$ cat config.mk
export PLATFORM = asap7
export DESIGN_NAME = fir_decim_half
export DESIGN_NICKNAME = d
export VERILOG_FILES = /design/src/rtl/fir_decim_half.sv
export SDC_FILE = /design/constraint.sdc
export NUM_CORES = 2
export LEC_CHECK = 0
export BUFFER_PORTS_ARGS = -buffer_cell BUFx3_ASAP7_75t_R
export CORE_UTILIZATION = 58
export CORNER = TC
export DETAILED_ROUTE_END_ITERATION = 12
export PLACE_DENSITY = 0.82
export SLEW_MARGIN = 25
export SYNTH_ARGS = -nofsm -noshare
export SYNTH_HDL_FRONTEND = slang
export SYNTH_SLANG_ARGS = --single-unit
$ cat constraint.sdc
# times in ps, capacitances in fF
create_clock -name clk -period 3210 [get_ports clk]
set_input_delay 481.5 -clock clk [delete_from_list [all_inputs] [get_ports clk]]
set_output_delay 481.5 -clock clk [all_outputs]
set_load 1 [all_outputs]
$ cat src/rtl/fir_decim_half.sv
// 2:1 polyphase decimating FIR: 64-tap history, sequential MAC over an external
// combinational coefficient ROM, one rounded and saturated 24-bit output per sample pair.
module fir_decim_half (
  input  logic        clk,
  input  logic        rst_n,
  input  logic        s_valid,
  output logic        s_ready,
  input  logic [23:0] s_data,
  output logic        m_valid,
  input  logic        m_ready,
  output logic [23:0] m_data,
  output logic [6:0]  coef_addr,
  input  logic [15:0] coef_data
);

  localparam logic signed [45:0] SAT_MAX = 46'sd8388607;
  localparam logic signed [45:0] SAT_MIN = -46'sd8388608;
  localparam logic signed [45:0] RND_HALF = 46'sd32768;

  typedef enum logic [2:0] {
    ST_IDLE  = 3'd0,
    ST_FETCH = 3'd1,
    ST_MAC   = 3'd2,
    ST_DRAIN = 3'd3,
    ST_OUT   = 3'd4
  } state_t;

  state_t state;
  state_t state_next;

  logic [23:0]        hist [64];
  logic [5:0]         wp;
  logic               ph;
  logic [5:0]         rd_ptr;
  logic [5:0]         tap;
  logic signed [23:0] samp_q;
  logic signed [15:0] coef_s;
  logic signed [39:0] prod_q;
  logic signed [45:0] acc;
  logic signed [45:0] acc_sum;
  logic signed [45:0] acc_rnd;
  logic signed [45:0] acc_shift;
  logic [23:0]        result;
  logic [23:0]        m_data_q;
  logic               s_fire;

  // Handshakes: a transfer happens on a rising clk edge where valid and ready are both
  // high; valid never waits on ready, and m_valid/m_data hold until the transfer occurs.
  assign s_fire = s_valid & s_ready;
  assign coef_s = coef_data;
  assign m_data = m_data_q;

  // ---------------------------------------------------------------------------
  // FSM: state register / next-state / outputs
  // ---------------------------------------------------------------------------
  always_ff @(posedge clk or negedge rst_n) begin
    if (!rst_n) begin
      state <= ST_IDLE;
    end else begin
      state <= state_next;
    end
  end

  always_comb begin
    state_next = state;
    case (state)
      ST_IDLE:  if (s_fire && ph) state_next = ST_FETCH;
      ST_FETCH: state_next = ST_MAC;
      ST_MAC:   if (tap == 6'd63) state_next = ST_DRAIN;
      ST_DRAIN: state_next = ST_OUT;
      ST_OUT:   if (m_ready) state_next = ST_IDLE;
      default:  state_next = ST_IDLE;
    endcase
  end

  always_comb begin
    s_ready   = 1'b0;
    m_valid   = 1'b0;
    coef_addr = 7'd0;
    case (state)
      ST_IDLE: s_ready   = 1'b1;
      ST_MAC:  coef_addr = {1'b0, tap};
      ST_OUT:  m_valid   = 1'b1;
      default: ;
    endcase
  end

  // ---------------------------------------------------------------------------
  // Sample history and pointers
  // ---------------------------------------------------------------------------
  always_ff @(posedge clk or negedge rst_n) begin
    if (!rst_n) begin
      for (int i = 0; i < 64; i++) begin
        hist[i] <= '0;
      end
    end else if (s_fire) begin
      hist[wp] <= s_data;
    end
  end

  // rd_ptr starts at the newest sample and walks backwards one tap per cycle.
  always_ff @(posedge clk or negedge rst_n) begin
    if (!rst_n) begin
      wp     <= '0;
      ph     <= 1'b0;
      rd_ptr <= '0;
    end else if (s_fire) begin
      wp     <= wp + 6'd1;
      ph     <= ~ph;
      rd_ptr <= wp;
    end else if (state == ST_FETCH || state == ST_MAC) begin
      rd_ptr <= rd_ptr - 6'd1;
    end
  end

  always_ff @(posedge clk or negedge rst_n) begin
    if (!rst_n) begin
      tap <= '0;
    end else if (state == ST_MAC) begin
      tap <= tap + 6'd1;
    end else begin
      tap <= '0;
    end
  end

  // ---------------------------------------------------------------------------
  // Multiply-accumulate pipeline: registered read -> registered product -> accumulate
  // ---------------------------------------------------------------------------
  always_ff @(posedge clk or negedge rst_n) begin
    if (!rst_n) begin
      samp_q <= '0;
    end else if (state == ST_FETCH || state == ST_MAC) begin
      samp_q <= hist[rd_ptr];
    end
  end

  always_ff @(posedge clk or negedge rst_n) begin
    if (!rst_n) begin
      prod_q <= '0;
    end else if (state == ST_FETCH) begin
      prod_q <= '0;
    end else if (state == ST_MAC) begin
      prod_q <= 40'(samp_q) * 40'(coef_s);
    end
  end

  assign acc_sum = acc + 46'(prod_q);

  always_ff @(posedge clk or negedge rst_n) begin
    if (!rst_n) begin
      acc <= '0;
    end else if (state == ST_FETCH) begin
      acc <= '0;
    end else if (state == ST_MAC || state == ST_DRAIN) begin
      acc <= acc_sum;
    end
  end

  // The full 64-tap DC gain is about 2.0, so drop 16 fractional bits rather than 15.
  assign acc_rnd   = acc_sum + RND_HALF;
  assign acc_shift = acc_rnd >>> 16;

  always_comb begin
    result = acc_shift[23:0];
    if (acc_shift > SAT_MAX) begin
      result = 24'h7fffff;
    end else if (acc_shift < SAT_MIN) begin
      result = 24'h800000;
    end
  end

  always_ff @(posedge clk or negedge rst_n) begin
    if (!rst_n) begin
      m_data_q <= '0;
    end else if (state == ST_DRAIN) begin
      m_data_q <= result;
    end
  end

endmodule

-- After elaboration in Yosys (flattened, before gate mapping)
Cells that the tools add are included.
- output and inout bits: 33
- word-level logic and storage cells: 127
- input port bits: 44
- register bits after elaboration: 1692
- bitwise gates (word level): 4
- $mul: 1
- multiplexer cells: 22
- reductions and logical operators: 9
- equality and inequality tests: 8
- add/sub/neg operators: 5
- $lt $le $gt $ge: 5
- operator list (operator ; number):
    $bwmux W1536 ; 1
    $bmux W24 S6 ; 1
    $demux W24 S6 ; 1
    $mux W24 ; 5
    $mux W46 ; 2
    $mux W40 ; 2
    $add A46 B17 Y46 const B ; 1
    $add A46 B40 Y46 ; 1
    $mul A24 B16 Y40 ; 1
    $gt A30 B24 Y1 const B ; 1
    $lt A30 B24 Y1 const B ; 1
    $mux W6 ; 4
    $pmux W3 S5 ; 1
    $ge A7 B7 Y1 const B ; 2
    $not A6 Y7 ; 2
    $add A6 B1 Y6 const B ; 2
    $mux W3 ; 3
    $lt A7 B1 Y1 const B ; 1
    $eq A3 B2 Y1 const B ; 2
    $eq A6 B6 Y1 const B ; 1
    $ne A2 B2 Y1 const B ; 3
    $reduce_bool A2 Y1 ; 3
    $sub A6 B1 Y6 const B ; 1
    $eq A3 B1 Y1 const B ; 1
    8 further kinds ; 11

-- Longest topological paths before layout
- word-level depth: 6
- gate-level depth with buffers: 30
- depth with buffers taken out: 29

-- Worst setup path before layout
No wires, ideal clock.
- path kind: input -> register
- from: in coef_data[1]
- to: reg prod_q[38]
- data required time: 3183.1 ps
- arrival: 1394.9 ps
- stages: 27
- path slack: 1788.2 ps
- buffers on the path: 2
- cell sequence: BUFx2 -> BUFx2 -> AND2x2 -> FAx1 -> INVx1 -> FAx1 -> INVx1 -> AND2x2 -> FAx1 -> XOR2x2 -> FAx1 -> INVx1 -> FAx1 -> MAJx2 -> MAJx2 -> OA21x2 -> OA31x2 -> OA211x2 -> OA222x2 -> OA31x2 -> MAJx2 -> OA31x2 -> OA21x2 -> OR4x1 -> NAND2x1 -> XNOR2x2 -> OAI22x1
- word-level cells in the longest chain between the ends: 3
- ends and longest elaborated chain (element ; line ; text):
    start: declaration ; 13 ; input logic [15:0] coef_data
    $mul A24 B16 Y40 ; 143 ; prod_q <= 40'(samp_q) * 40'(coef_s);
    $mux W40 ; 142 ; end else if (state == ST_MAC) begin
    $mux W40 ; 140 ; end else if (state == ST_FETCH) begin
    end signal: assignment ; 143 ;
    end: declaration ; 38 ; logic signed [39:0] prod_q;
Every way passes these cells. The select of a mux whose other input is x is not followed.
A chain may end at the register's enable or synchronous reset.

-- Worst setup path in the final report
Same ends and word-level chain as after synthesis.

==> results.md <==
- Total CTS buffers: 90
- Worst Reg-to-Reg Cells: 25
- CTS HTree Levels: 3
- Synth Flop Type: DFFASRHQNx1
- Sequential share of the synthesized area: 0.4419
- Critical path required time: 3283 ps
- Die area: roughly 2700 um2
- # diodes: 0
- CTS Buffer Depth: 3
- Asr flop ratio synth: 1.000
- Status: finished, violations left
- Fin area: 1559 um2
- Compound-Gate Fraction of Synth Area: 0.2156
- P&R area growth vs syn: 7.426%
- Area leader, netlist: DFFASRHQNx1
- DRT Wirelength: 35590 um
- R2r endpoint: prod_q[38]
- Post-cts sizing count: 0
- Element type at the critical path start: primary input
- Die Span X: 52.03 um
- # IOs: 77
- Max Clk Rate: 0.7158 GHz
- Crit-path slowest cell: FAx1
- CTS clk-pin slew, worst paths: 16 ps
- Crit path to: prod_q[38]
- Post-CTS Repair Setup Buffers: 0
- Synth Instances: 10230
- Setup Crit Path Kind: in -> reg
- Vias in the first global route: 91600
- Total core area: 2482 um2
- Global-route wire length before repair: roughly 53000 um
- Wire per inst: 2.993 um
- Yosys Warn Count: 1
- Via count: around 100k
- Largest family of logic cells by synthesized area: compound AO/OA/AOI/OAI gates
- Total GRT Usage: 0.1537
- Total gr overflow: 0
- Clk_skew: 18.18 ps
- Hold Crit Depth: 1
- Worst path depth: 26
- Minimum clock period: 1397 ps
- Dpl cell area: 1498 um2
- CTS Root Cell: BUFx16f
- Initial Utilization: 0.5850
- Setup TNS: 0 ps
- Syn Area/Cell: 0.1419 um2
- TritonRoute pass-1 iters: 6
- Yosys top cell area share: 0.4419
- Post-DP HPWL: 21580 um
- Starting DRC count in detailed routing: 3620
- Reg-to-reg startpoint: samp_q[13]
- Via-to-Cell Ratio: 8.508
- CP arrival: 1470 ps
- GPL Wtd Cong: between 0.6 and 0.7
- Simple-gate share of the synthesized area: 0.1916
- Failing checks: max-slew violations
- Max stage delay on crit path: 106 ps
- Post-synthesis sequential element count: roughly 1700
- Nets@finish: around 12000
- Area of the mapped netlist: 1452 um2
- M3 wire length: 18480 um
- WP buf/inv: 4
- Cell repeated most along the worst path: FAx1
- Number of port buffers: 75
- R2r setup slk: 2085 ps
- FP Rows: around 180
- Pins Over Slew Limit: 166
- CTS tree: done
- CTS sink count: 1692
- Max-Cap Viols: 0
- Unrepaired setup endpoints after global routing: no
- Critical Path End Type: flop
- Worst skew pair latency: 112 ps
- Adder-cell share of the synthesized area: 0.05558
- DRC viols: 0
- Cell family with most CP delay: adder cells
- Setup crit start: coef_data[1]
- M4 routed WL: 6441 um
- Period Utilization, post-route: 0.4352
- Xor/xnor cell area share of the yosys netlist: 0.02873
- Final Hold Fails: 0
- Die Y: around 52 um
- Synth area leaders: DFFASRHQNx1, AO21x1, NOR2x1, FAx1, AND2x2
- Hold WC Path Type: reg -> reg
- Crit path max fanout: 29
- M2 wire length: ~9800 um
- Worst hold slack: 57.76 ps
- Largest net degree at the start of global routing: 160
- Slew margin rel.: -0.6653
- Synth unique cells: 48
- Share of layout cells above drive strength 1: 0.1775
- Final setup vio count: 0
- Hold-fix buffer count after cts: 0
- ANT nets after route: 0
- Worst slew pin tran: 532.9 ps
## routing by layer
metal | track usage | part of all wire | vias to the layer above
M5 | 0.02256 | 0.022 | 32
M1 | - | - | 33820
M2 | 0.3486 | 0.28 | 56670
M3 | 0.3345 | 0.52 | 10030
M6 | 0.001067 | 0.0013 | 4
M4 | 0.04540 | 0.18 | 617
M7 | 0.0005272 | 0.00022 | -
## synthesized netlist by cell type, types with 27 or more instances
library cell and n:
AND2x2 809, AND3x1 314, AND4x1 27, AO21x1 2130, AO221x1 384, BUFx2 895
DFFASRHQNx1 1692, FAx1 349, INVx1 695, MAJx2 72, NAND2x1 326, NOR2x1 1431
OA211x2 54, OA21x2 287, OAI21x1 69, OAI22x1 59, OR2x2 75, OR3x1 143
XNOR2x2 150, XOR2x2 110
## logic make-up after synthesis
logic type / count (synthesis)
and+or+nand+nor: 3155
AOI/OAI and AO/OA: 3103
DFF: 1692
buffers and inverters: 1599
adders and majority gates: 421
xor gates and xnor gates: 260
other: 2
## placed cells by master (no fill, tap or decap), types with 15 or more instances in the layout
| cell | n |
|---|---|
| AOI21x1 | 24 |
| TIEHIx1 | 1692 |
| XOR2x2 | 110 |
| BUFx3 | 168 |
| OR2x2 | 75 |
| AO222x2 | 23 |
| DFFASRHQNx1 | 1692 |
| AO32x1 | 18 |
| NOR2x1 | 1431 |
| MAJx2 | 72 |
| INVx1 | 689 |
| OA211x2 | 54 |
| FAx1 | 349 |
| BUFx12f | 20 |
| AO21x1 | 2130 |
| OA21x2 | 287 |
| AND4x1 | 27 |
| AND3x1 | 314 |
| BUFx16f | 21 |
| AO221x1 | 384 |
| BUFx2 | 15 |
| BUFx10 | 28 |
| XNOR2x2 | 150 |
| OAI22x1 | 59 |
| BUFx6f | 18 |
| OAI21x1 | 69 |
| BUFx24 | 100 |
| NAND2x1 | 326 |
| AND2x2 | 809 |
| OR3x1 | 143 |
| AOI22x1 | 18 |
## worst min-delay path by stage
stage	startpoint	end	slack (ps)
floorplan	m_data[14]	m_data[14]	55
global placement	m_data[21]	m_data[21]	57
detailed placement	m_data[14]	m_data[14]	58
CTS	m_data[17]	m_data[17]	58
global route	m_data[18]	m_data[18]	59
finish	m_data[17]	m_data[17]	58
## cell type report
| class | count | area [um2] |
|---|---|---|
| clock buffers | 135 | 45.45 |
| clock inverters | 28 | 4.170 |
| fillers | 11530 | 922.1 |
| inverters | 695 | 30.60 |
| multi-input cells | 6939 | 713.5 |
| flip-flops and latches | 1692 | 641.4 |
| well taps | 461 | 13.44 |
| tie cells | 1693 | 74.05 |
| repair buffers | 248 | 36.80 |
## state kept, by name (all words and copies together), names as in the netlist
signal	flops
acc	46
hist	1536
m_data	24
ph	1
prod_q	40
rd_ptr	6
samp_q	24
state	3
tap	6
wp	6
## per-stage QoR
| step | utilization | setup slack (ps) | cells |
|---|---|---|---|
| floorplan | - | 1788 | 11920 |
| global placement | 0.6012 | 1731 | 11670 |
| detailed placement | 0.6035 | 1721 | 11690 |
| CTS | 0.6235 | 1830 | 11860 |
| global route | 0.6284 | 1785 | 11890 |
| finish | 0.6284 | 1813 | 11890 |
Power is left out: the tool's default activity adds up to more than one toggle a clock period on the data nets, which glitch-free logic cannot reach.
